The PDK used here is IHP SG13G2 with a modified .lib file: the timing, capacitance and power values were changed, while the .lef, .gds and wire RC files are unchanged. All results below are for the modified .lib, and differ from what the original PDK gives.

**src/rtl/vga_mem_arbiter_if.sv**
```systemverilog
// Bus bundle between the VGA timing generator, the ASIP data port and the
// image RAM. The arbiter takes the slave view; the environment takes master.
interface vga_mem_arbiter_if #(
    parameter int DATA_W = 8
);
    // display read path
    logic [9:0]        pos_x;
    logic [9:0]        pos_y;
    logic              CHG_IMG;
    logic              disp_req;
    logic [DATA_W-1:0] disp_pixel;
    logic              disp_valid;
    logic              disp_miss;
    // core load/store path
    logic              cpu_req;
    logic              cpu_we;
    logic [31:0]       cpu_addr;
    logic [DATA_W-1:0] cpu_wdata;
    logic              cpu_gnt;
    logic [DATA_W-1:0] cpu_rdata;
    logic              cpu_rvalid;
    // image RAM port
    logic [31:0]       mem_addr;
    logic              mem_we;
    logic [DATA_W-1:0] mem_wdata;
    logic [DATA_W-1:0] mem_rdata;

    modport slave (
        input  pos_x, pos_y, CHG_IMG, disp_req,
        input  cpu_req, cpu_we, cpu_addr, cpu_wdata,
        input  mem_rdata,
        output disp_pixel, disp_valid, disp_miss,
        output cpu_gnt, cpu_rdata, cpu_rvalid,
        output mem_addr, mem_we, mem_wdata
    );

    modport master (
        output pos_x, pos_y, CHG_IMG, disp_req,
        output cpu_req, cpu_we, cpu_addr, cpu_wdata,
        output mem_rdata,
        input  disp_pixel, disp_valid, disp_miss,
        input  cpu_gnt, cpu_rdata, cpu_rvalid,
        input  mem_addr, mem_we, mem_wdata
    );
endinterface

```
**src/rtl/vga_mem_arbiter.sv**
```systemverilog
// Arbiter for the single-port image RAM: display reads have priority, a
// starvation guard forces a core slot after MAX_WAIT denied cycles.
// Optional build macro VGA_ADDR_CLAMP_EN: out-of-range display positions
// skip the RAM, return pixel 0 and hand the slot to the core.
module vga_mem_arbiter #(
    parameter int DATA_W   = 8,
    parameter int W_ENC    = 640,
    parameter int W_DEC    = 320,
    parameter int MAX_WAIT = 8
) (
    input  logic              clk,
    input  logic              rst_n,
    vga_mem_arbiter_if.slave  bus
);
    typedef enum logic [1:0] {GNT_IDLE, GNT_DISP, GNT_CPU} grant_e;

    grant_e            winner;
    logic [31:0]       row_w;
    logic [17:0]       pix_off;
    logic [31:0]       disp_addr;
    logic              disp_in_range;
    logic              starve;

    logic [31:0]       mem_addr_q,   mem_addr_d;
    logic              mem_we_q,     mem_we_d;
    logic [DATA_W-1:0] mem_wdata_q,  mem_wdata_d;
    logic              rd_disp_q,    rd_disp_d;   // owner tag: display read in flight
    logic              rd_cpu_q,     rd_cpu_d;    // owner tag: core read in flight
    logic              miss_q,       miss_d;      // display slot given to the core
    logic              clamp_q,      clamp_d;     // display answered without RAM
    logic [DATA_W-1:0] disp_pixel_q, disp_pixel_d;
    logic              disp_valid_q, disp_valid_d;
    logic              disp_miss_q,  disp_miss_d;
    logic [DATA_W-1:0] cpu_rdata_q,  cpu_rdata_d;
    logic              cpu_rvalid_q, cpu_rvalid_d;
    logic [7:0]        wait_cnt_q,   wait_cnt_d;

    // Linear pixel address; bits above 17 fall off, CHG_IMG selects the bank.
    assign row_w     = bus.CHG_IMG ? 32'(W_DEC) : 32'(W_ENC);
    assign pix_off   = 18'(row_w * 32'(bus.pos_y) + 32'(bus.pos_x));
    assign disp_addr = {13'b0, bus.CHG_IMG, pix_off};

`ifdef VGA_ADDR_CLAMP_EN
    localparam int H_ENC = 400;
    localparam int H_DEC = 320;
    logic [31:0] row_h;
    assign row_h         = bus.CHG_IMG ? 32'(H_DEC) : 32'(H_ENC);
    assign disp_in_range = (32'(bus.pos_x) < row_w) && (32'(bus.pos_y) < row_h);
`else
    assign disp_in_range = 1'b1;
`endif

    assign starve  = bus.cpu_req && (wait_cnt_q == 8'(MAX_WAIT));
    assign bus.cpu_gnt = (winner == GNT_CPU);

    // Pick this cycle's RAM owner; nobody is granted while reset is held.
    always_comb begin
        // NOTE: every comb output gets a default first, so no path infers a latch.
        winner = GNT_IDLE;
        if (rst_n) begin
            if (bus.disp_req && disp_in_range && !starve) winner = GNT_DISP;
            else if (bus.cpu_req)                         winner = GNT_CPU;
        end
    end

    // Next state for the address stage, the data stage and the wait counter.
    always_comb begin
        mem_addr_d  = mem_addr_q;
        mem_we_d    = 1'b0;
        mem_wdata_d = mem_wdata_q;
        rd_disp_d   = 1'b0;
        rd_cpu_d    = 1'b0;
        miss_d      = 1'b0;
        clamp_d     = bus.disp_req && !disp_in_range;
        case (winner)
            GNT_DISP: begin
                mem_addr_d = disp_addr;
                rd_disp_d  = 1'b1;
            end
            GNT_CPU: begin
                mem_addr_d  = bus.cpu_addr;
                mem_we_d    = bus.cpu_we;
                mem_wdata_d = bus.cpu_wdata;
                rd_cpu_d    = !bus.cpu_we;
                miss_d      = bus.disp_req && disp_in_range;
            end
            default: ;
        endcase

        // Data stage: mem_rdata belongs to whichever tag was set last edge.
        disp_valid_d = rd_disp_q || clamp_q;
        disp_miss_d  = miss_q;
        disp_pixel_d = disp_pixel_q;
        if (rd_disp_q)    disp_pixel_d = bus.mem_rdata;
        else if (clamp_q) disp_pixel_d = '0;
        cpu_rvalid_d = rd_cpu_q;
        cpu_rdata_d  = rd_cpu_q ? bus.mem_rdata : cpu_rdata_q;

        // Count denied core cycles; saturate so the guard stays armed.
        if (!bus.cpu_req || winner == GNT_CPU) wait_cnt_d = '0;
        else if (wait_cnt_q != 8'(MAX_WAIT))    wait_cnt_d = wait_cnt_q + 8'd1;
        else                                    wait_cnt_d = wait_cnt_q;
    end

    // All state, including in-flight tags, is cleared by the async reset.
    always_ff @(posedge clk or negedge rst_n) begin
        if (!rst_n) begin
            mem_addr_q   <= '0;
            mem_we_q     <= 1'b0;
            mem_wdata_q  <= '0;
            rd_disp_q    <= 1'b0;
            rd_cpu_q     <= 1'b0;
            miss_q       <= 1'b0;
            clamp_q      <= 1'b0;
            disp_pixel_q <= '0;
            disp_valid_q <= 1'b0;
            disp_miss_q  <= 1'b0;
            cpu_rdata_q  <= '0;
            cpu_rvalid_q <= 1'b0;
            wait_cnt_q   <= '0;
        end else begin
            // NOTE: non-blocking updates so every flop samples pre-edge values.
            mem_addr_q   <= mem_addr_d;
            mem_we_q     <= mem_we_d;
            mem_wdata_q  <= mem_wdata_d;
            rd_disp_q    <= rd_disp_d;
            rd_cpu_q     <= rd_cpu_d;
            miss_q       <= miss_d;
            clamp_q      <= clamp_d;
            disp_pixel_q <= disp_pixel_d;
            disp_valid_q <= disp_valid_d;
            disp_miss_q  <= disp_miss_d;
            cpu_rdata_q  <= cpu_rdata_d;
            cpu_rvalid_q <= cpu_rvalid_d;
            wait_cnt_q   <= wait_cnt_d;
        end
    end

    assign bus.mem_addr   = mem_addr_q;
    assign bus.mem_we     = mem_we_q;
    assign bus.mem_wdata  = mem_wdata_q;
    assign bus.disp_pixel = disp_pixel_q;
    assign bus.disp_valid = disp_valid_q;
    assign bus.disp_miss  = disp_miss_q;
    assign bus.cpu_rdata  = cpu_rdata_q;
    assign bus.cpu_rvalid = cpu_rvalid_q;
endmodule

```
**src/flat_wrapper.sv**
```systemverilog
// flat-port wrapper written by rule: the top's interface ports become plain ports
module vga_mem_arbiter_flat 
#(
    parameter int DATA_W   = 8,
    parameter int W_ENC    = 640,
    parameter int W_DEC    = 320,
    parameter int MAX_WAIT = 8
)
  (clk, rst_n, bus_pos_x, bus_pos_y, bus_CHG_IMG, bus_disp_req, bus_cpu_req, bus_cpu_we, bus_cpu_addr, bus_cpu_wdata, bus_mem_rdata, bus_disp_pixel, bus_disp_valid, bus_disp_miss, bus_cpu_gnt, bus_cpu_rdata, bus_cpu_rvalid, bus_mem_addr, bus_mem_we, bus_mem_wdata);
  vga_mem_arbiter_if #(.DATA_W(DATA_W)) bus_i ();
  input  logic clk;
  input  logic rst_n;
  input wire logic [$bits(bus_i.pos_x)-1:0] bus_pos_x;
  input wire logic [$bits(bus_i.pos_y)-1:0] bus_pos_y;
  input wire logic [$bits(bus_i.CHG_IMG)-1:0] bus_CHG_IMG;
  input wire logic [$bits(bus_i.disp_req)-1:0] bus_disp_req;
  input wire logic [$bits(bus_i.cpu_req)-1:0] bus_cpu_req;
  input wire logic [$bits(bus_i.cpu_we)-1:0] bus_cpu_we;
  input wire logic [$bits(bus_i.cpu_addr)-1:0] bus_cpu_addr;
  input wire logic [$bits(bus_i.cpu_wdata)-1:0] bus_cpu_wdata;
  input wire logic [$bits(bus_i.mem_rdata)-1:0] bus_mem_rdata;
  output wire logic [$bits(bus_i.disp_pixel)-1:0] bus_disp_pixel;
  output wire logic [$bits(bus_i.disp_valid)-1:0] bus_disp_valid;
  output wire logic [$bits(bus_i.disp_miss)-1:0] bus_disp_miss;
  output wire logic [$bits(bus_i.cpu_gnt)-1:0] bus_cpu_gnt;
  output wire logic [$bits(bus_i.cpu_rdata)-1:0] bus_cpu_rdata;
  output wire logic [$bits(bus_i.cpu_rvalid)-1:0] bus_cpu_rvalid;
  output wire logic [$bits(bus_i.mem_addr)-1:0] bus_mem_addr;
  output wire logic [$bits(bus_i.mem_we)-1:0] bus_mem_we;
  output wire logic [$bits(bus_i.mem_wdata)-1:0] bus_mem_wdata;
  assign bus_i.pos_x = bus_pos_x;
  assign bus_i.pos_y = bus_pos_y;
  assign bus_i.CHG_IMG = bus_CHG_IMG;
  assign bus_i.disp_req = bus_disp_req;
  assign bus_i.cpu_req = bus_cpu_req;
  assign bus_i.cpu_we = bus_cpu_we;
  assign bus_i.cpu_addr = bus_cpu_addr;
  assign bus_i.cpu_wdata = bus_cpu_wdata;
  assign bus_i.mem_rdata = bus_mem_rdata;
  assign bus_disp_pixel = bus_i.disp_pixel;
  assign bus_disp_valid = bus_i.disp_valid;
  assign bus_disp_miss = bus_i.disp_miss;
  assign bus_cpu_gnt = bus_i.cpu_gnt;
  assign bus_cpu_rdata = bus_i.cpu_rdata;
  assign bus_cpu_rvalid = bus_i.cpu_rvalid;
  assign bus_mem_addr = bus_i.mem_addr;
  assign bus_mem_we = bus_i.mem_we;
  assign bus_mem_wdata = bus_i.mem_wdata;
  vga_mem_arbiter #(.DATA_W(DATA_W), .W_ENC(W_ENC), .W_DEC(W_DEC), .MAX_WAIT(MAX_WAIT)) u_core (.clk(clk), .rst_n(rst_n), .bus(bus_i));
endmodule
```
**config.mk**
```make
export PLATFORM = ihp-sg13g2
export DESIGN_NAME = vga_mem_arbiter_flat
export DESIGN_NICKNAME = d
export VERILOG_FILES = /design/src/rtl/vga_mem_arbiter_if.sv /design/src/rtl/vga_mem_arbiter.sv /design/src/flat_wrapper.sv
export SDC_FILE = /design/constraint.sdc
export NUM_CORES = 1
export LEC_CHECK = 0
export ABC_AREA = 1
export BUFFER_PORTS_ARGS = -buffer_cell sg13g2_buf_2
export CAP_MARGIN = 20
export CORE_UTILIZATION = 38
export CTS_CLUSTER_SIZE = 4
export DETAILED_ROUTE_END_ITERATION = 6
export GPL_TIMING_DRIVEN = 0
export LIB_FILES = /design/modified/sg13g2_stdcell_typ_1p20V_25C.lib
export PLACE_DENSITY_LB_ADDON = 0.05
export SETUP_SLACK_MARGIN = 0.1
export SLEW_MARGIN = 20
export SYNTH_ARGS = -nofsm -noshare
export SYNTH_HDL_FRONTEND = slang
export SYNTH_SLANG_ARGS = --single-unit
```
**constraint.sdc**
```tcl
create_clock -name clk -period 2 [get_ports clk]
set_input_delay 0.4 -clock clk [delete_from_list [all_inputs] [get_ports clk]]
set_output_delay 0.4 -clock clk [all_outputs]
set_load 0.01 [all_outputs]
```
**ihp-sg13g2_excerpts/config.mk**
```make
# Some lines of ihp-sg13g2/config.mk
# A value set with ?= is a default, which the design's own settings replace.
export DONT_USE_CELLS += \
sg13g2_lgcp_1 \
sg13g2_sighold \
sg13g2_slgcp_1 \
sg13g2_dfrbp_2
export MIN_ROUTING_LAYER    ?= Metal2
export MAX_ROUTING_LAYER    ?= Metal5
```
**ihp-sg13g2_excerpts/tech.lef**
```lef
# Some lines of ihp-sg13g2/lef/sg13g2_tech.lef
LAYER Metal2
  TYPE ROUTING ;
  DIRECTION VERTICAL ;
  PITCH 0.48 ;
  WIDTH 0.20 ;
END Metal2
LAYER Metal3
  TYPE ROUTING ;
  DIRECTION HORIZONTAL ;
  PITCH 0.42 ;
  WIDTH 0.20 ;
END Metal3
LAYER Metal4
  TYPE ROUTING ;
  DIRECTION VERTICAL ;
  PITCH 0.48 ;
  WIDTH 0.20 ;
END Metal4
LAYER Metal5
  TYPE ROUTING ;
  DIRECTION HORIZONTAL ;
  PITCH 0.42 ;
  WIDTH 0.20 ;
END Metal5
# Some lines of ihp-sg13g2/lef/sg13g2_stdcell.lef
SITE CoreSite
  CLASS CORE ;
  SIZE 0.48 BY 3.78 ;
END CoreSite
```
**ihp-sg13g2_excerpts/setRC.tcl**
```tcl
# Some lines of ihp-sg13g2/setRC.tcl
# kohm/um and pF/um, for estimates until the routed wires are extracted.
set_layer_rc -layer Metal2 -resistance 2.53519E-03 -capacitance 1.69121E-04
set_layer_rc -layer Metal3 -resistance 1.54329E-03 -capacitance 1.82832E-04
set_layer_rc -layer Metal4 -resistance 6.31424E-04 -capacitance 1.66454E-04
set_layer_rc -layer Metal5 -resistance 6.84051E-04 -capacitance 8.57431E-05
set_wire_rc -signal -resistance 2.07259E-03 -capacitance 1.73072E-04
set_wire_rc -clock -resistance 2.48603E-03 -capacitance 1.44812E-04
```
**ihp-sg13g2_excerpts/modified/cells.lib**
```liberty
/* modified .lib: these are not the original PDK's values */
/* An excerpt, not the whole library; the values are the modified ones that the flow read. Cells:
   for some kinds of gate, the type with the most total area after synthesis of the first run. It
   also covers part of the worst setup path after synthesis of the first run. Some of that path's
   arcs have their delay table, with only the index points near the path's slews and loads. Of an
   arc's conditions, only those that set its delay on the path are kept. Further tables are
   examples, with their first few index points only. Everything else is left out. */
/* /design/modified/sg13g2_stdcell_typ_1p20V_25C.lib (modified) */
library (sg13g2_stdcell_typ_1p20V_25C) {
  delay_model : table_lookup;
  capacitive_load_unit (1,pf);
  leakage_power_unit : "1pW";
  time_unit : "1ns";
  voltage_unit : "1V";
  nom_voltage : 1.2;
  power_lut_template (POWER_7x7ds1) {
    variable_1 : input_transition_time;
    variable_2 : total_output_net_capacitance;
  }
  lu_table_template (TIMING_DELAY_7x7ds1) {
    variable_1 : input_net_transition;
    variable_2 : total_output_net_capacitance;
  }
  power_lut_template (passive_POWER_7x1ds1) {
    variable_1 : input_transition_time;
  }
  cell (sg13g2_a21oi_1) {
    area : 9.072;
    cell_leakage_power : 76.6996;
    pin (Y) {
      direction : "output";
      function : "!((A1*A2)+B1)";
      timing () {
        related_pin : "A1";
        timing_sense : negative_unate;
        timing_type : combinational;
        cell_rise (TIMING_DELAY_7x7ds1) {
          index_1 ("0.0186, 0.0966");
          index_2 ("0.001, 0.0234");
          values ( \
            "0.0351826, 0.134027", \
            "0.0544859, 0.158371" \
          );
        }
      }
    }
    pin (A1) {
      direction : "input";
      capacitance : 0.00289336;
    }
    pin (A2) {
      direction : "input";
      capacitance : 0.00292751;
    }
    pin (B1) {
      direction : "input";
      capacitance : 0.00276316;
    }
  }
  cell (sg13g2_and2_1) {
    area : 9.072;
    cell_leakage_power : 83.9421;
    pin (X) {
      direction : "output";
      function : "(A*B)";
      timing () {
        related_pin : "A";
        timing_sense : positive_unate;
        timing_type : combinational;
        cell_rise (TIMING_DELAY_7x7ds1) {
          index_1 ("0.0186, 0.0966, 0.174");
          index_2 ("0.001, 0.0234, 0.039");
          values ( \
            "0.0583418, 0.118872, 0.157331", \
            "0.0866687, 0.148056, 0.186447", \
            "0.105258, 0.167372, 0.205962" \
          );
        }
      }
    }
    pin (A) {
      direction : "input";
      capacitance : 0.0020849;
    }
    pin (B) {
      direction : "input";
      capacitance : 0.00207962;
    }
  }
  cell (sg13g2_buf_1) {
    area : 7.2576;
    cell_leakage_power : 59.5712;
    pin (X) {
      direction : "output";
      function : "A";
    }
    pin (A) {
      direction : "input";
      capacitance : 0.00205968;
    }
  }
  cell (sg13g2_buf_16) {
    area : 45.36;
    pin (X) {
      direction : "output";
      function : "A";
      timing () {
        related_pin : "A";
        timing_sense : positive_unate;
        timing_type : combinational;
        cell_fall (TIMING_DELAY_7x7ds1) {
          index_1 ("0.0186, 0.0966");
          index_2 ("0.001, 0.3744, 0.624");
          values ( \
            "0.0542857, 0.111422, 0.142168", \
            "0.086135, 0.144384, 0.175055" \
          );
        }
      }
    }
    pin (A) {
      direction : "input";
      capacitance : 0.0155154;
    }
  }
  cell (sg13g2_dfrbpq_1) {
    area : 48.9888;
    cell_leakage_power : 290.994;
    pin (Q) {
      direction : "output";
      function : "IQ";
      timing () {
        related_pin : "CLK";
        timing_sense : non_unate;
        timing_type : rising_edge;
        cell_rise (TIMING_DELAY_7x7ds1) {
          index_1 ("0.0186, 0.0966, 0.174");
          index_2 ("0.001, 0.0234");
          values ( \
            "0.178196, 0.252574", \
            "0.221027, 0.29606", \
            "0.250289, 0.325185" \
          );
        }
      }
    }
    pin (CLK) {
      direction : "input";
      capacitance : 0.00249271;
      internal_power () {
        rise_power (passive_POWER_7x1ds1) {
          index_1 ("0.0186, 0.0966");
          values ( \
            "0.0121515, 0.0117266" \
          );
        }
      }
    }
    pin (D) {
      direction : "input";
      capacitance : 0.00127766;
    }
    pin (RESET_B) {
      direction : "input";
      capacitance : 0.00457799;
    }
    ff (IQ,IQN) {
      clear : "RESET_B'";
      clocked_on : "CLK";
      next_state : "D";
    }
  }
  cell (sg13g2_inv_1) {
    area : 5.4432;
    cell_leakage_power : 44.7323;
    pin (Y) {
      direction : "output";
      function : "!(A)";
      timing () {
        related_pin : "A";
        timing_sense : negative_unate;
        timing_type : combinational;
        cell_rise (TIMING_DELAY_7x7ds1) {
          index_1 ("0.0186, 0.0966, 0.174");
          index_2 ("0.001, 0.0234, 0.039");
          values ( \
            "0.0230325, 0.0950845, 0.143513", \
            "0.0446134, 0.142664, 0.193023", \
            "0.0553944, 0.180354, 0.236585" \
          );
        }
      }
    }
    pin (A) {
      direction : "input";
      capacitance : 0.00283878;
    }
  }
  cell (sg13g2_mux2_1) {
    area : 18.144;
    cell_leakage_power : 123.169;
    pin (X) {
      direction : "output";
      function : "(!S*A0)+(S*A1)";
      timing () {
        related_pin : "A0";
        timing_sense : positive_unate;
        timing_type : combinational;
        cell_rise (TIMING_DELAY_7x7ds1) {
          index_1 ("0.0186, 0.0966");
          index_2 ("0.001, 0.0234, 0.039");
          values ( \
            "0.0513233, 0.0972002, 0.126037", \
            "0.0743939, 0.120487, 0.149386" \
          );
        }
      }
      internal_power () {
        related_pin : "S";
        rise_power (POWER_7x7ds1) {
          index_1 ("0.0186, 0.0966, 0.174");
          index_2 ("0.001, 0.0234, 0.039");
          values ( \
            "0.0134336, 0.0139969, 0.0140376", \
            "0.0132984, 0.0138332, 0.0139196", \
            "0.0132523, 0.0136822, 0.0137734" \
          );
        }
      }
    }
    pin (A0) {
      direction : "input";
      capacitance : 0.0020298;
    }
    pin (A1) {
      direction : "input";
      capacitance : 0.00210577;
    }
    pin (S) {
      direction : "input";
      capacitance : 0.00368673;
    }
  }
  cell (sg13g2_nand2_1) {
    area : 7.2576;
    cell_leakage_power : 49.5598;
    pin (Y) {
      direction : "output";
      function : "!(A*B)";
      internal_power () {
        related_pin : "B";
        rise_power (POWER_7x7ds1) {
          index_1 ("0.0186, 0.0966");
          index_2 ("0.001, 0.0234");
          values ( \
            "0.00245523, 0.00264093", \
            "0.00226322, 0.00246959" \
          );
        }
      }
    }
    pin (A) {
      direction : "input";
      capacitance : 0.00239532;
    }
    pin (B) {
      direction : "input";
      capacitance : 0.00247184;
    }
  }
  cell (sg13g2_nand3_1) {
    area : 9.072;
    pin (Y) {
      direction : "output";
      function : "!(A*B*C)";
      timing () {
        related_pin : "A";
        timing_sense : negative_unate;
        timing_type : combinational;
        cell_rise (TIMING_DELAY_7x7ds1) {
          index_1 ("0.0186, 0.0966, 0.174");
          index_2 ("0.001, 0.0234");
          values ( \
            "0.017933, 0.062571", \
            "0.0345059, 0.0926576", \
            "0.0427297, 0.116566" \
          );
        }
      }
    }
    pin (A) {
      direction : "input";
      capacitance : 0.00239021;
    }
    pin (B) {
      direction : "input";
      capacitance : 0.00249788;
    }
    pin (C) {
      direction : "input";
      capacitance : 0.00247271;
    }
  }
  cell (sg13g2_nor2_1) {
    area : 7.2576;
    cell_leakage_power : 66.3388;
    pin (Y) {
      direction : "output";
      function : "!(A+B)";
      timing () {
        related_pin : "B";
        timing_sense : negative_unate;
        timing_type : combinational;
        cell_fall (TIMING_DELAY_7x7ds1) {
          index_1 ("0.0186, 0.0966, 0.174");
          index_2 ("0.001, 0.0234");
          values ( \
            "0.0151377, 0.050881", \
            "0.0298056, 0.0826489", \
            "0.0376351, 0.106368" \
          );
        }
      }
    }
    pin (A) {
      direction : "input";
      capacitance : 0.00228051;
    }
    pin (B) {
      direction : "input";
      capacitance : 0.00218929;
    }
  }
  cell (sg13g2_o21ai_1) {
    area : 9.072;
    cell_leakage_power : 97.5128;
    pin (Y) {
      direction : "output";
      function : "!((A1+A2)*B1)";
      timing () {
        related_pin : "A1";
        timing_sense : negative_unate;
        timing_type : combinational;
        cell_rise (TIMING_DELAY_7x7ds1) {
          index_1 ("0.0186, 0.0966, 0.174");
          index_2 ("0.001, 0.0234");
          values ( \
            "0.0568153, 0.190083", \
            "0.0810461, 0.217627", \
            "0.0968014, 0.2412" \
          );
        }
      }
    }
    pin (A1) {
      direction : "input";
      capacitance : 0.00246123;
    }
    pin (A2) {
      direction : "input";
      capacitance : 0.00243864;
    }
    pin (B1) {
      direction : "input";
      capacitance : 0.00234303;
    }
  }
  cell (sg13g2_xnor2_1) {
    area : 14.5152;
    cell_leakage_power : 140.232;
    pin (Y) {
      direction : "output";
      function : "!(A^B)";
      timing () {
        related_pin : "B";
        timing_sense : positive_unate;
        timing_type : combinational;
        when : "A";
        cell_fall (TIMING_DELAY_7x7ds1) {
          index_1 ("0.0186, 0.0966");
          index_2 ("0.001, 0.0234");
          values ( \
            "0.0575519, 0.130552", \
            "0.0831664, 0.158097" \
          );
        }
      }
    }
    pin (A) {
      direction : "input";
      capacitance : 0.00393525;
    }
    pin (B) {
      direction : "input";
      capacitance : 0.00356182;
    }
  }
}
```
Results with the modified .lib:
# Yosys cells after proc, flatten, opt, wreduce, memory -nomap -nowiden
# Cells that the tools add are included.
[word_totals] regBits=71
[classes] add_sub_neg=2 n_mul=1 n_eq_ne=4 mux=12 n_reduce_logical=8
[op_table] op="32-bit case mux with 2 select lines" count=1
[op_table] op="32-bit by 10-bit multiplier with 18-bit output" count=1
[op_table] op="8-bit 2-to-1 mux" count=3
[op_table] op="18-bit by 10-bit adder with 18-bit output" count=1
[op_table] op="10-bit 2-to-1 mux" count=1
[op_table] op="8-bit by 1-bit adder with 8-bit output, second input constant" count=1
[op_table] op="8-bit by 4-bit == test with 1-bit output, second input constant" count=1
[op_table] op="8-bit by 4-bit != test with 1-bit output, second input constant" count=1
[op_table] op="2-bit 2-to-1 mux" count=3
[op_table] op="1-bit 2-to-1 mux" count=4
[op_table] op="2-bit nonzero test" count=2
[op_table] op="1-bit zero test" count=3
[op_table] op="2-bit by 1-bit == test with 1-bit output, second input constant" count=1
[op_table] op="2-bit == test, second input constant" count=1
[op_table] op="1-bit logical AND" count=2
[op_table] op="1-bit logical OR" count=1

# Longest topological paths before layout
# Gate-level depths: netlist of the first run.
[depth] depth_word=9 mapped_depth=27 ltp_nobuf=26

# Least setup slack after synthesis of the first run
# Ideal clock, no wire load.
[synth_path] kind="input to register" start="input port bus_CHG_IMG" end="register u_core.mem_addr_q[16], in the netlist u_core.bus.mem_addr[16]" setup_time_ns=0.131 arrival_time_ns=1.357 setup_slack_ns=0.512 path_stages=19 n_path_buf=3 path_cell_list="buf_16 > buf_8 > o21ai_1 > buf_2 > nor2_1 > nor2_2 > nand2_1 > xnor2_1 > xnor2_1 > nand2b_2 > nand3_1 > nor2b_1 > nand2_1 > nand3_1 > nand2_2 > nand2_1 > nand3b_1 > nand2b_2 > nand2_2"
[synth_via] elab_chain_cells=4
[synth_lines] item="start, declared" line_no="flat_wrapper.sv:15" source="input wire logic [$bits(bus_i.CHG_IMG)-1:0] bus_CHG_IMG;"
[synth_lines] item="10-bit 2-to-1 mux" line_no="vga_mem_arbiter.sv:39" source="assign row_w = bus.CHG_IMG ? 32'(W_DEC) : 32'(W_ENC);"
[synth_lines] item="32-bit by 10-bit multiplier with 18-bit output" line_no="vga_mem_arbiter.sv:40" source="assign pix_off = 18'(row_w * 32'(bus.pos_y) + 32'(bus.pos_x));"
[synth_lines] item="18-bit by 10-bit adder with 18-bit output" line_no="vga_mem_arbiter.sv:40"
[synth_lines] item="32-bit case mux with 2 select lines" line_no="vga_mem_arbiter.sv:75" source="case (winner)"
[synth_lines] item="end signal, assigned" line_no="vga_mem_arbiter.sv:123" source="mem_addr_q <= mem_addr_d;"
[synth_lines] item="end, declared" line_no="vga_mem_arbiter.sv:24" source="logic [31:0] mem_addr_q, mem_addr_d;"
# Every way passes these cells.
# A chain may end at the register's enable or synchronous reset.

# Final worst setup path of the first run
[layout_path] start="input port rst_n" end="output port bus_cpu_gnt"
[layout_via] elab_chain_cells=2
[layout_lines] item="start, declared" line_no="flat_wrapper.sv:12" source="input logic rst_n;"
[layout_lines] item="2-bit 2-to-1 mux" line_no="vga_mem_arbiter.sv:60" source="if (rst_n) begin"
[layout_lines] item="2-bit == test" line_no="vga_mem_arbiter.sv:54" source="assign bus.cpu_gnt = (winner == GNT_CPU);"
[layout_lines] item="end, declared" line_no="flat_wrapper.sv:25" source="output wire logic [$bits(bus_i.cpu_gnt)-1:0] bus_cpu_gnt;"
# Every way passes these cells.

# Cells and area after synthesis of the first run, for the excerpt's cell types
[synth_cell_usage] cell="dfrbpq_1" count=71 total_area_um2=3478.2
[synth_cell_usage] cell="nand2_1" count=77 total_area_um2=558.8
[synth_cell_usage] cell="mux2_1" count=24 total_area_um2=435.5
[synth_cell_usage] cell="inv_1" count=55 total_area_um2=299.4
[synth_cell_usage] cell="o21ai_1" count=32 total_area_um2=290.3
[synth_cell_usage] cell="nor2_1" count=38 total_area_um2=275.8
[synth_cell_usage] cell="xnor2_1" count=16 total_area_um2=232.2
[synth_cell_usage] cell="nand3_1" count=20 total_area_um2=181.4
[synth_cell_usage] cell="a21oi_1" count=17 total_area_um2=154.2
[synth_cell_usage] cell="buf_1" count=13 total_area_um2=94.3
[synth_cell_usage] cell="buf_16" count=1 total_area_um2=45.4
[synth_cell_usage] cell="and2_1" count=1 total_area_um2=9.1
[synth_cell_usage] cell="other types (18)" count=101 total_area_um2=1148.1
[synth_cell_usage] cell="all cells" count=466 total_area_um2=7202.8

# Worst setup path after synthesis of the first run, arc by arc
# Ideal clock, no wire load.
[synth_path_start] kind="input to register" port_arrival_ns=0.4000
[synth_arcs] cell="buf_16" arc="A->X" edge_in_out="fall->fall" input_slew_ns=0.0000 load_pF=0.0482 cell_delay_ns=0.0539
[synth_arcs] cell="buf_8" arc="A->X" edge_in_out="fall->fall" input_slew_ns=0.0209 load_pF=0.0266 cell_delay_ns=0.0629
[synth_arcs] cell="o21ai_1" arc="A1->Y" edge_in_out="fall->rise" input_slew_ns=0.0220 load_pF=0.0024 cell_delay_ns=0.0664
[synth_arcs] cell="buf_2" arc="A->X" edge_in_out="rise->rise" input_slew_ns=0.0545 load_pF=0.0130 cell_delay_ns=0.0790
[synth_arcs] cell="nor2_1" arc="B->Y" edge_in_out="rise->fall" input_slew_ns=0.0341 load_pF=0.0041 cell_delay_ns=0.0234
[synth_arcs] cell="nor2_2" arc="B->Y" edge_in_out="fall->rise" input_slew_ns=0.0177 load_pF=0.0086 cell_delay_ns=0.0372
[synth_arcs] cell="nand2_1" arc="A->Y" edge_in_out="rise->fall" input_slew_ns=0.0368 load_pF=0.0036 cell_delay_ns=0.0326
[synth_arcs] cell="xnor2_1" arc="B->Y" edge_in_out="fall->fall" input_slew_ns=0.0253 load_pF=0.0059 cell_delay_ns=0.0758
[synth_arcs] cell="xnor2_1" arc="B->Y" edge_in_out="fall->fall" input_slew_ns=0.0470 load_pF=0.0042 cell_delay_ns=0.0775
[synth_arcs] cell="nand2b_2" arc="A_N->Y" edge_in_out="fall->fall" input_slew_ns=0.0381 load_pF=0.0116 cell_delay_ns=0.0825
[synth_arcs] cell="nand3_1" arc="A->Y" edge_in_out="fall->rise" input_slew_ns=0.0369 load_pF=0.0043 cell_delay_ns=0.0289
[synth_arcs] cell="nor2b_1" arc="B_N->Y" edge_in_out="rise->rise" input_slew_ns=0.0281 load_pF=0.0113 cell_delay_ns=0.0942
[synth_arcs] cell="nand2_1" arc="A->Y" edge_in_out="rise->fall" input_slew_ns=0.0771 load_pF=0.0024 cell_delay_ns=0.0377
[synth_arcs] cell="nand3_1" arc="C->Y" edge_in_out="fall->rise" input_slew_ns=0.0263 load_pF=0.0118 cell_delay_ns=0.0462
[synth_arcs] cell="nand2_2" arc="A->Y" edge_in_out="rise->fall" input_slew_ns=0.0479 load_pF=0.0069 cell_delay_ns=0.0347
[synth_arcs] cell="nand2_1" arc="A->Y" edge_in_out="fall->rise" input_slew_ns=0.0296 load_pF=0.0026 cell_delay_ns=0.0213
[synth_arcs] cell="nand3b_1" arc="C->Y" edge_in_out="rise->fall" input_slew_ns=0.0233 load_pF=0.0046 cell_delay_ns=0.0585
[synth_arcs] cell="nand2b_2" arc="B->Y" edge_in_out="fall->rise" input_slew_ns=0.0510 load_pF=0.0047 cell_delay_ns=0.0239
[synth_arcs] cell="nand2_2" arc="A->Y" edge_in_out="rise->fall" input_slew_ns=0.0203 load_pF=0.0013 cell_delay_ns=0.0202
[synth_path_end] arrival_time_ns=1.3567 required_ns=1.8689 setup_slack_ns=0.5122

Results with the modified .lib:
==> results of run 1 <==
==> layout by cell type, fill, tap and decap left out, drive strengths merged <==
cell type  count
o21ai         32
xnor2         16
nor2          44
inv           68
nand3         20
nor3           9
dfrbpq        71
xor2          11
and2           1
nor2b         21
buf          193
nand2b        11
nand2         89
nand3b         6
nand4          1
a22oi         11
a21oi         17
a21o           5
mux2          24
nor4           1
==> final cells by class <==
class | count | area [um2]
Fill cell | 1158 | 9640
Sequential cell | 71 | 3480
Multi-Input combinational cell | 319 | 3190
Timing Repair Buffer | 159 | 1400
Clock buffer | 17 | 392
Inverter | 59 | 339
Buffer | 17 | 198
Clock inverter | 9 | 49.0
==> critical path: cells and delay by family <==
kind,cells,cell delay (ps)
buffers and inverters,8,850
and+or+nand+nor,2,90
==> timing repair <==
item	in CTS	in global routing
hold buffers	0	0
gates resized for setup	2	1
setup endpoints to repair	1	1
==> logic make-up after synthesis <==
kind of cell | count (synthesis) | synth area share [%]
AND/OR/NAND/NOR | 203 | 24.1
XOR/XNOR | 27 | 5.44
flip-flops | 71 | 48.3
buffers and inverters | 76 | 7.43
multiplexers | 24 | 6.05
AO/OA/AOI/OAI | 65 | 8.71
==> stage by stage <==
| step | cells | hold WS [ps] | setup WS, ps |
|---|---|---|---|
| floorplan | 466 | 210 | 512 |
| global placement | 599 | 212 | -73.3 |
| detailed placement | 625 | 219 | 9.23 |
| CTS | 651 | 226 | 156 |
| global route | 651 | 217 | 131 |
| finish | 651 | 225 | 252 |
==> path summary, 6_finish.rpt <==
path / slack [ps] / cells after the start / from / endpoint
worst max-delay path: 250 / 10 / rst_n / bus_cpu_gnt
worst min-delay path: 220 / 0 / u_core.disp_miss_d / u_core.bus.disp_miss
worst max register to register: 600 / 12 / u_core.wait_cnt_q[7] / u_core.bus.mem_addr[30]
worst min register to register: 220 / 0 / u_core.disp_miss_d / u_core.bus.disp_miss
max in group asynchronous: 1110 / 4 / rst_n / u_core.bus.mem_addr[15]
min in group asynchronous: 570 / 3 / rst_n / u_core.bus.mem_addr[4]
==> state kept, by name, indices dropped and copies added, names as in the netlist <==
register	count
u_core.bus.mem_wdata	8
u_core.bus.disp_miss	1
u_core.cpu_rvalid_d	1
u_core.bus.cpu_rdata	8
u_core.bus.disp_pixel	8
u_core.bus.disp_valid	1
u_core.rd_disp_q	1
u_core.disp_miss_d	1
u_core.wait_cnt_q	8
u_core.bus.mem_we	1
u_core.bus.mem_addr	32
u_core.bus.cpu_rvalid	1
==> layer usage <==
metal,track usage (%),part of all wire [%],routed length (um),vias to the layer above
Metal1,-,-,-,1908
Metal4,0,1.8,293,0
Metal2,19.0,55,8720,1571
Metal3,11.3,44,6980,48
Metal5,0,0,0,-
==> power by group through the flow <==
stage	logic, mW	registers [mW]	clock network, mW
2_1_floorplan	0.477	2.50	0
3_3_place_gp	0.877	2.46	0
3_5_place_dp	0.903	2.46	0
4_1_cts	0.907	2.45	1.28
5_1_grt	0.975	2.46	1.34
6_report	0.893	2.45	1.26
==> summary.md, run 1 <==
| Metric | Value |
|---|---|
| Status | `finished, violations left` |
| Failing checks | `max-fanout violations` |
| Yosys warning total | `1` |
| Ant diodes | `0` |
| Final net count | `718` |
| Initial Util | `38.6%` |
| Pins over their fanout limit | `1` |
| Internal power component | `between 3 and 4 mW` |
| Row count | `36` |
| H-tree levels | `4` |
| P_leak | `around 480 nW` |
| Vias per cell | `5.42` |
| Final Cell Area | `roughly 0.009 mm2` |
| Reg power frac | `between 50 and 60%` |
| Least-Margin Pin Slew | `201 ps` |
| Sink Count | `around 70` |
| Clk buf depth | `2` |
| Syn-to-layout area delta | `25.6%` |
| Post-synth top area share | `approximately half` |
| Most frequent cell after synthesis | `nand2_1` |
| Critical Path Most Common Cell | `buf_2` |
| Die height | `about 170 um` |
| RSZ-0062 raised after global routing | `no` |
| First-pass GRT wire length | `roughly 24,000 um` |
| Worst EP required | `between 1500 and 2000 ps` |
| Chip width | `approximately 170 um` |
| Count of cell types in the netlist | `30` |
| Via count | `around 3,500` |
| Setup-failing EPs final | `0` |
| Cells along the critical path | `buf_2, buf_1, buf_1, buf_2, nand2_1, nor2_1, buf_2, buf_1, buf_2, buf_2` |
| Total nets after synthesis | `540` |
| Vias in the first global route | `between 3,000 and 4,000` |
| Area after DPL | `0.00860 mm2` |
| Share of layout cells above drive strength 1 | `about 29%` |
| Fmax achieved | `between 0.5 and 0.6 GHz` |
| Largest net degree at the start of global routing | `17` |
| Clock buffer count from CTS | `17` |
| CTS tree | `done` |
| Worst-skew pair later-pin latency | `between 200 and 300 ps` |
| Arr. time, crit path | `~1400 ps` |
| Maximum VDD drop | `11.0 mV` |
| Fin util | `between 40% and 50%` |
| Post-synth top area cell | `dfrbpq_1` |
| Post-DRT Antenna Nets | `0` |
| Final TNS setup | `0 ps` |
| Pwr/cell area | `between 500 and 600 mW/mm2` |
| Final Critical Period | `between 1500 and 2000 ps` |
| Endpoint type of the worst setup path | `primary output` |
| CP Launch Type | `primary input` |
| Hold Fails Final Rpt | `0` |
| RD Place Congestion | `about 0.47` |
| Net Sw Power | `approximately 760 uW` |
| Hold Crit Class | `reg -> reg` |
| DP Wirelength | `13,200 um` |
| Switching part of the total power | `approximately 16%` |
| Grt ovf | `0` |
| Crit path largest cell delay | `approximately 140 ps` |
| Synthesis-stage register bit count | `about 70` |
| Drt wl/cell | `roughly 25 um` |
| Drt first pass iters | `4` |
| Critical path's slowest cell | `buf_1` |
| CORE AREA | `0.0187 mm2` |
| Max-cap violations | `0` |
| # IOs | `135` |
| Skew final | `3.42 ps` |
| Mapped Cells | `~470` |
| Total chip power | `4.60 mW` |
| Synth top cells by count | `nand2_1, dfrbpq_1, inv_1` |
| Tap cells | `0` |
| Path type of the worst setup path | `in -> out` |
| Total setup buffers inserted after CTS | `0` |
| Synth area leaders | `dfrbpq_1, nand2_1, mux2_1` |
| Final period util | `between 80% and 90%` |
| Syn Std Cell Area | `approximately 0.007 mm2` |
| Top FF cell, synth | `dfrbpq_1` |
| Die area | `approximately 0.030 mm2` |
| Clk root buf | `buf_4` |
| Clk slew on worst S/H paths | `about 30 ps` |
| Combinational share of power | `19.4%` |
| Port Buffers | `around 130` |
| Drt initial violations | `approximately 180` |
| Register area share after synthesis | `between 40% and 50%` |
| Total GRT Usage | `under 10%` |
| Mapped Avg Cell Area | `approximately 15 um2` |
| Initial antenna violation count | `0` |
| CP Max Fanout | `8` |
| Aggregate routed wire length | `roughly 16,000 um` |
| Final Max Slew Viols | `0` |
| Max transition margin | `92.0%` |
| DRC | `0` |
| Clock power frac | `between 20% and 30%` |
Note: power is estimated with default switching activity, not from simulation.
==> run 2, diff against run 1 <==
--- a/config.mk
+++ b/config.mk
@@ -8,6 +8,7 @@
 export ABC_AREA = 1
 export BUFFER_PORTS_ARGS = -buffer_cell sg13g2_buf_2
 export CAP_MARGIN = 20
+export CORE_MARGIN = 25
 export CORE_UTILIZATION = 38
 export CTS_CLUSTER_SIZE = 4
 export DETAILED_ROUTE_END_ITERATION = 6
Results with the modified .lib:
==> run 2 against run 1 <==
Against the previous run:
- via count is 0.11% lower
- first-iteration DRC count decreased by 22%
- critical path type unchanged
- clock skew shrank 0.97 ps
- cell count down 0.15%
- total power grew 0.26%
- wire length increased by 8.5%
- the run still ends with max-fanout violations unresolved
==> summary.md, run 2 (synthesized netlist as in run 1, its figures left out) <==
| Metric | Value |
|---|---|
| Status | `finished, violations left` |
| Failing checks | `max-fanout violations` |
| Non-filler instance count after layout | `650 (-0.15%)` |
| Die area | `0.0352 mm2 (+18%)` |
| Final period util | `86.8% (-0.54 points)` |
| Grt ovf | `0 (unchanged)` |
| Vias per cell | `5.42 (about the same)` |
| Clock buffer count from CTS | `17 (unchanged)` |
| P_leak | `476 nW (-1.4%)` |
| Arr. time, crit path | `1340 ps (about the same)` |
| Worst-skew pair later-pin latency | `270 ps (about the same)` |
| Clk slew on worst S/H paths | `30 ps (about the same)` |
| Max reg flops | `32 (unchanged)` |
| Reg2reg setup slack | `510 ps (-90 ps)` |
| Final setup slack of the worst path | `263 ps (+10.8 ps)` |
| CORE AREA | `0.0186 mm2 (-0.35%)` |
| Fmax achieved | `0.576 GHz (+0.62%)` |
| DP Wirelength | `14,500 um (+10%)` |
| Critical path's slowest cell | `buf_1` |
| Pwr/cell area | `510 mW/mm2 (+0.38%)` |
| Port Buffers | `133 (unchanged)` |
| FILL cells | `1,178 (+1.7%)` |
| Endpoint type of the worst setup path | `primary output` |
| RSZ-0062 raised after global routing | `no` |
| Worst r2r src | `u_core.wait_cnt_q[5]` |
| Final net count | `717 (-0.14%)` |
| Critical Path Most Common Cell | `buf_1` |
| H-tree levels | `4 (unchanged)` |
| Hold Crit Class | `reg -> reg` |
| Drt first pass iters | `4 (unchanged)` |
| Final Max Slew Viols | `0 (unchanged)` |
| Row count | `36 (unchanged)` |
| Pins over their fanout limit | `1 (unchanged)` |
| Total GRT Usage | `6.63% (-0.74 points)` |
| Largest net degree at the start of global routing | `17 (unchanged)` |
| CP Max Fanout | `8 (unchanged)` |
| Aggregate routed wire length | `17,300 um (+8.5%)` |
| Sink Count | `71 (unchanged)` |
| First-pass GRT wire length | `26,200 um (+8.7%)` |
| Drt wl/cell | `26.7 um (+8.6%)` |
| Worst path top cell family by delay | `buffers and inverters` |
| Maximum VDD drop | `8.03 mV (-27%)` |
| Share of layout cells above drive strength 1 | `28.8% (-0.26 points)` |
| Setup-failing EPs final | `0 (unchanged)` |
| Max-cap violations | `0 (unchanged)` |
| Drt initial violations | `141 (-22%)` |
| Placed cell count | `624 (-0.16%)` |
| Worst EP required | `1600 ps (about the same)` |
| RD Place Congestion | `0.566 (+19%)` |
| Via count | `3,523 (-0.11%)` |
| CTS tree | `done` |
| Skew final | `2.46 ps (-0.968 ps)` |
| Initial antenna violation count | `0 (unchanged)` |
| CP Launch Type | `primary input` |
| Chip width | `188 um (+8.7%)` |
| Total setup buffers inserted after CTS | `0 (unchanged)` |
| Commonest cells after routing, fill and taps aside | `buf_2, nand2_1, dfrbpq_1` |
| Syn-to-layout area delta | `25.4%` |
| # IOs | `135 (unchanged)` |
| Die height | `188 um (+8.7%)` |
| Commonest non-fill, non-tap cell in the layout | `buf_2` |
| Max transition margin | `91.2% (-0.79 points)` |
| Worst Path Buf+Inv | `7 (-1)` |
| Clk buf depth | `2 (unchanged)` |
| Hold path endpoint | `u_core.bus.disp_miss` |
| FF-to-FF End | `u_core.bus.mem_addr[27]` |
| Crit path largest cell delay | `150 ps (about the same)` |
| Tap cells | `0 (unchanged)` |
| Hold buffer count at cts | `0 (unchanged)` |
| Path type of the worst setup path | `in -> out` |
| Post-DRT Antenna Nets | `0 (unchanged)` |
| Hold Path Stages | `0 (unchanged)` |
| Total chip power | `4.61 mW (+0.26%)` |
| DRC | `0 (unchanged)` |
| Least-Margin Pin Slew | `220 ps (+19.9 ps)` |
| Initial Util | `38.7% (+0.14 points)` |
| Ant diodes | `0 (unchanged)` |
| Vias in the first global route | `3,656 (-0.44%)` |
| Pre-CTS setup slack | `33.7 ps (+24.4 ps)` |
| Hold Fails Final Rpt | `0 (unchanged)` |
| Clk root buf | `buf_4` |
| Cells on worst reg2reg path | `12 (unchanged)` |
| Cells along the critical path | `buf_2, buf_1, buf_2, nand2_1, nor2_1, buf_1, buf_1, buf_1, buf_2` |
| Hold Path Origin | `u_core.disp_miss_d` |
| Final Critical Period | `1740 ps (-10.8 ps)` |
[run 2: power by group]
part,internal [mW],switching (mW)
sequential,2.39,0.0585
combinational,0.551,0.352
clock,0.899,0.359
total,3.84,0.770
[run 2: stage by stage]
step | hold WS [ps] | area (um2) | util, % | setup TNS, ps
2_1_floorplan | 210 | 7200 | - | 0
3_3_place_gp | 211 | 8410 | 45.2 | -154
3_5_place_dp | 210 | 8590 | 46.2 | 0
4_1_cts | 223 | 9030 | 48.5 | 0
5_1_grt | 223 | 9030 | 48.5 | 0
6_report | 222 | 9030 | 48.5 | 0
[run 2: final cells by class]
class	instances	area, um2	share of cell area, %
Buffer	17	196	2.17
Clock buffer	17	392	4.34
Clock inverter	9	49.0	0.542
Inverter	59	339	3.76
Multi-Input combinational cell	319	3190	35.3
Sequential cell	71	3480	38.5
Timing Repair Buffer	158	1390	15.4
[run 2: layer usage]
layer / track usage [%] / up-vias / routed length (um)
Metal5: 0 / - / 0
Metal4: 0 / 0 / 71
Metal3: 10.5 / 24 / 7540
Metal2: 16.7 / 1588 / 9740
Metal1: - / 1911 / -
[run 2: timing repair]
item / 4_1_cts / 5_1_grt
endpoints found under the hold margin: 0 / 0
endpoints found under the setup margin: 0 / 1
gates resized for setup: 0 / 1
[run 2: how the worst max path moves through the flow]
stage / depth (start not counted) / start / end
after global routing: 9 / u_core.wait_cnt_q[6] / bus_cpu_gnt
after floorplan: 19 / bus_CHG_IMG / u_core.bus.mem_addr[16]
after detailed placement: 19 / bus_CHG_IMG / u_core.bus.mem_addr[16]
after CTS: 9 / rst_n / bus_cpu_gnt
after global placement: 6 / rst_n / bus_cpu_gnt
final: 9 / rst_n / bus_cpu_gnt
==> run 3, diff against run 2 <==
--- a/config.mk
+++ b/config.mk
@@ -5,10 +5,8 @@
 export SDC_FILE = /design/constraint.sdc
 export NUM_CORES = 1
 export LEC_CHECK = 0
-export ABC_AREA = 1
 export BUFFER_PORTS_ARGS = -buffer_cell sg13g2_buf_2
 export CAP_MARGIN = 20
-export CORE_MARGIN = 25
 export CORE_UTILIZATION = 38
 export CTS_CLUSTER_SIZE = 4
 export DETAILED_ROUTE_END_ITERATION = 6
==> constraint.sdc (replaced) <==
create_clock -name clk -period 2 [get_ports clk]
set_input_delay 0.3 -clock clk [delete_from_list [all_inputs] [get_ports clk]]
set_output_delay 0.3 -clock clk [all_outputs]
set_load 0.01 [all_outputs]
Results with the modified .lib:
==> run 3 against run 2 <==
Against the previous run:
- the run still ends with max-fanout violations unresolved
- clock skew hardly changed
- wire length is 10% higher
- non-clock buffer count increased by 30
- setup slack improved by 1.1 ps
- first-iteration DRC count up 27%
- die area decreased by 7.9%
- final area up 14%
- critical path depth is 1 higher
- synthesized cell count grew 11%
- via count rose by 19%
- largest cell class is now multi-input combinational cells
- highest routed layer unchanged
==> summary.md, run 3 <==
| Metric | Value |
|---|---|
| Status | `finished, violations left` |
| Failing checks | `max-fanout violations` |
| Final Critical Period | `1740 ps (-1.14 ps)` |
| Hold path endpoint | `u_core.cpu_rvalid_d` |
| Final Max Slew Viols | `0 (unchanged)` |
| Ant diodes | `0 (unchanged)` |
| Drt first pass iters | `4 (unchanged)` |
| RSZ-0062 raised after global routing | `no` |
| Syn Std Cell Area | `0.00800 mm2 (+11%)` |
| Top FF cell, synth | `dfrbpq_1` |
| Cells along the critical path | `or4_1, nor4_2, nand2b_1, nand3_1, buf_1, inv_2, buf_2, buf_2, buf_2, buf_2` |
| Die height | `180 um (-4.0%)` |
| Commonest cells after routing, fill and taps aside | `buf_2, dfrbpq_1, buf_1` |
| Post-DRT Antenna Nets | `0 (unchanged)` |
| Setup-failing EPs final | `0 (unchanged)` |
| Synthesis-stage register bit count | `71 (unchanged)` |
| CORE AREA | `0.0208 mm2 (+11%)` |
| Mapped Cells | `516 (+11%)` |
| Reg2reg setup slack | `420 ps (-90 ps)` |
| Clk buf depth | `2 (unchanged)` |
| Cells on worst reg2reg path | `11 (-1)` |
| Chip width | `180 um (-4.0%)` |
| Fmax achieved | `0.576 GHz (about the same)` |
| Critical path's slowest cell | `dfrbpq_1` |
| DP Wirelength | `15,800 um (+8.6%)` |
| Max-cap violations | `0 (unchanged)` |
| CP Max Fanout | `8 (unchanged)` |
| Tap cells | `0 (unchanged)` |
| Mux share of post-synthesis cell area | `7.48% (+1.4 points)` |
| Synth top cells by count | `dfrbpq_1, o21ai_1, nand2_1` |
| Max transition margin | `89.8% (-1.4 points)` |
| Final setup slack of the worst path | `264 ps (+1.14 ps)` |
| Metal2 wire length | `10,400 um (+7.0%)` |
| Pins over their fanout limit | `1 (unchanged)` |
| Vias in the first global route | `4,396 (+20%)` |
| Final Cell Area | `0.0103 mm2 (+14%)` |
| Aggregate routed wire length | `19,100 um (+10%)` |
| Post-synth top area cell | `dfrbpq_1` |
| Share of layout cells above drive strength 1 | `23.4% (-5.4 points)` |
| Maximum VDD drop | `10.5 mV (+30%)` |
| Path type of the worst setup path | `reg -> out` |
| Clk slew on worst S/H paths | `20 ps (about the same)` |
| Commonest non-fill, non-tap cell in the layout | `buf_2` |
| Worst EP required | `1700 ps (+100 ps)` |
| Initial antenna violation count | `0 (unchanged)` |
| Die area | `0.0324 mm2 (-7.9%)` |
| Hold Crit Class | `in -> reg` |
| Pwr/cell area | `540 mW/mm2 (+5.8%)` |
| Count of cell types in the netlist | `30 (unchanged)` |
| Total nets after synthesis | `590 (+9.3%)` |
| Clk root buf | `buf_8` |
| Worst r2r src | `u_core.wait_cnt_q[0]` |
| Worst-skew pair later-pin latency | `230 ps (-40 ps)` |
| Synth area leaders | `dfrbpq_1, mux2_1, o21ai_1` |
| Total setup buffers inserted after CTS | `0 (unchanged)` |
| Metal4 routed WL | `314 um (+340%)` |
| CP Launch Type | `flop` |
| Skew final | `2.18 ps (-0.275 ps)` |
| First-pass GRT wire length | `29,600 um (+13%)` |
| Via count | `4,177 (+19%)` |
| Critical Path Most Common Cell | `buf_2` |
| P_leak | `531 nW (+11%)` |
| CTS tree | `done` |
| Register area share after synthesis | `43.5% (-4.8 points)` |
| Post-synthesis xor/xnor area fraction | `7.07% (+1.6 points)` |
| Drt initial violations | `179 (+27%)` |
| Largest net degree at the start of global routing | `17 (unchanged)` |
| Arr. time, crit path | `1440 ps (+100 ps)` |
| Compound-Gate Fraction of Synth Area | `14.1% (+5.4 points)` |
| Total GRT Usage | `7.96% (+1.3 points)` |
| # IOs | `135 (unchanged)` |
| Final net count | `776 (+8.2%)` |
| Hold buffer count at cts | `0 (unchanged)` |
| DRC | `0 (unchanged)` |
| Metal3 routed WL | `8400 um (+11%)` |
| Syn-to-layout area delta | `28.2%` |
| Port Buffers | `125 (-6.0%)` |
| Vias per cell | `5.89 (+8.7%)` |
| CTS resizes | `2 (+2)` |
| Least-Margin Pin Slew | `256 ps (+35.3 ps)` |
| Endpoint type of the worst setup path | `primary output` |
| Main combinational cell family by area after synthesis | `simple AND/OR/NAND/NOR gates` |
| Hold Fails Final Rpt | `0 (unchanged)` |
| Crit path largest cell delay | `230 ps (+80 ps)` |
| Max reg flops | `32 (unchanged)` |
| Final TNS setup | `0 ps (unchanged)` |
| Drt wl/cell | `27.0 um (+1.1%)` |
| Sink Count | `71 (unchanged)` |
| Mapped Avg Cell Area | `15.5 um2 (+0.34%)` |
| RD Place Congestion | `0.543 (-4.0%)` |
| Post-synthesis simple-gate area fraction | `20.7% (-3.4 points)` |
| Hold Path Stages | `2 (+2)` |
| Row count | `38 (+5.6%)` |
| Pre-CTS setup slack | `109 ps (+75.4 ps)` |
| Initial Util | `38.6% (-0.13 points)` |
| Most frequent cell after synthesis | `dfrbpq_1` |
| Hold Path Origin | `bus_cpu_we` |
| Final period util | `86.8% (about the same)` |
| Clock buffer count from CTS | `17 (unchanged)` |
| Area after DPL | `0.00944 mm2 (+9.9%)` |
| Post-synth top area share | `43.5% (-4.8 points)` |
| H-tree levels | `4 (unchanged)` |
| FF-to-FF End | `u_core.bus.mem_addr[7]` |
| Grt ovf | `0 (unchanged)` |
| Yosys warning total | `1 (unchanged)` |
[run 3: routing by layer]
layer | global-route usage (%) | vias up | part of all wire, %
Metal4 | 0 | 0 | 1.6
Metal5 | 0 | - | 0
Metal1 | - | 2207 | -
Metal3 | 12.3 | 66 | 44
Metal2 | 20.5 | 1904 | 54
[run 3: kinds of logic after synthesis]
logic type / count (synthesis)
AO/OA/AOI/OAI: 110
XOR/XNOR: 39
buffers and inverters: 72
flip-flops: 71
multiplexers: 33
AND/OR/NAND/NOR: 191
[run 3: final cells by class]
| type | count | area, um2 |
|---|---|---|
| Clock inverter | 9 | 49.0 |
| Multi-Input combinational cell | 373 | 3960 |
| Buffer | 38 | 394 |
| Clock buffer | 17 | 749 |
| Timing Repair Buffer | 167 | 1440 |
| Inverter | 34 | 187 |
| Sequential cell | 71 | 3480 |
| Fill cell | 1261 | 10500 |
[run 3: worst max-delay path, delay by kind of cell, from the launching register on]
kind,cells,cell delay (ps)
buf+inv,6,530
flops,1,230
simple gates,4,430
[run 3: power breakdown]
group	internal (mW)	switching, mW	total (mW)
Clock	1.76	0.455	2.22
Combinational	0.541	0.345	0.886
Sequential	2.37	0.0570	2.43
Total	4.68	0.858	5.53
[run 3: stage by stage]
stage,total power [mW],hold slack (ps),util [%],cells
6_report,5.53,172,49.4,709
5_1_grt,5.70,160,49.4,709
4_1_cts,5.57,162,49.4,709
3_5_place_dp,3.33,211,45.5,683
3_3_place_gp,3.30,213,44.0,641
2_1_floorplan,2.94,210,-,516
[run 3: worst max-delay path by stage]
| stage | start | end | slack, ps | depth (start not counted) |
|---|---|---|---|---|
| after floorplan | bus_pos_y[1] | u_core.bus.mem_addr[17] | 700 | 10 |
| after global placement | rst_n | u_core.bus.mem_addr[11] | 60 | 8 |
| after detailed placement | rst_n | bus_cpu_gnt | 110 | 11 |
| after CTS | u_core.wait_cnt_q[0] | bus_cpu_gnt | 150 | 10 |
| after global routing | u_core.wait_cnt_q[1] | bus_cpu_gnt | 130 | 10 |
| final | u_core.wait_cnt_q[0] | bus_cpu_gnt | 260 | 10 |
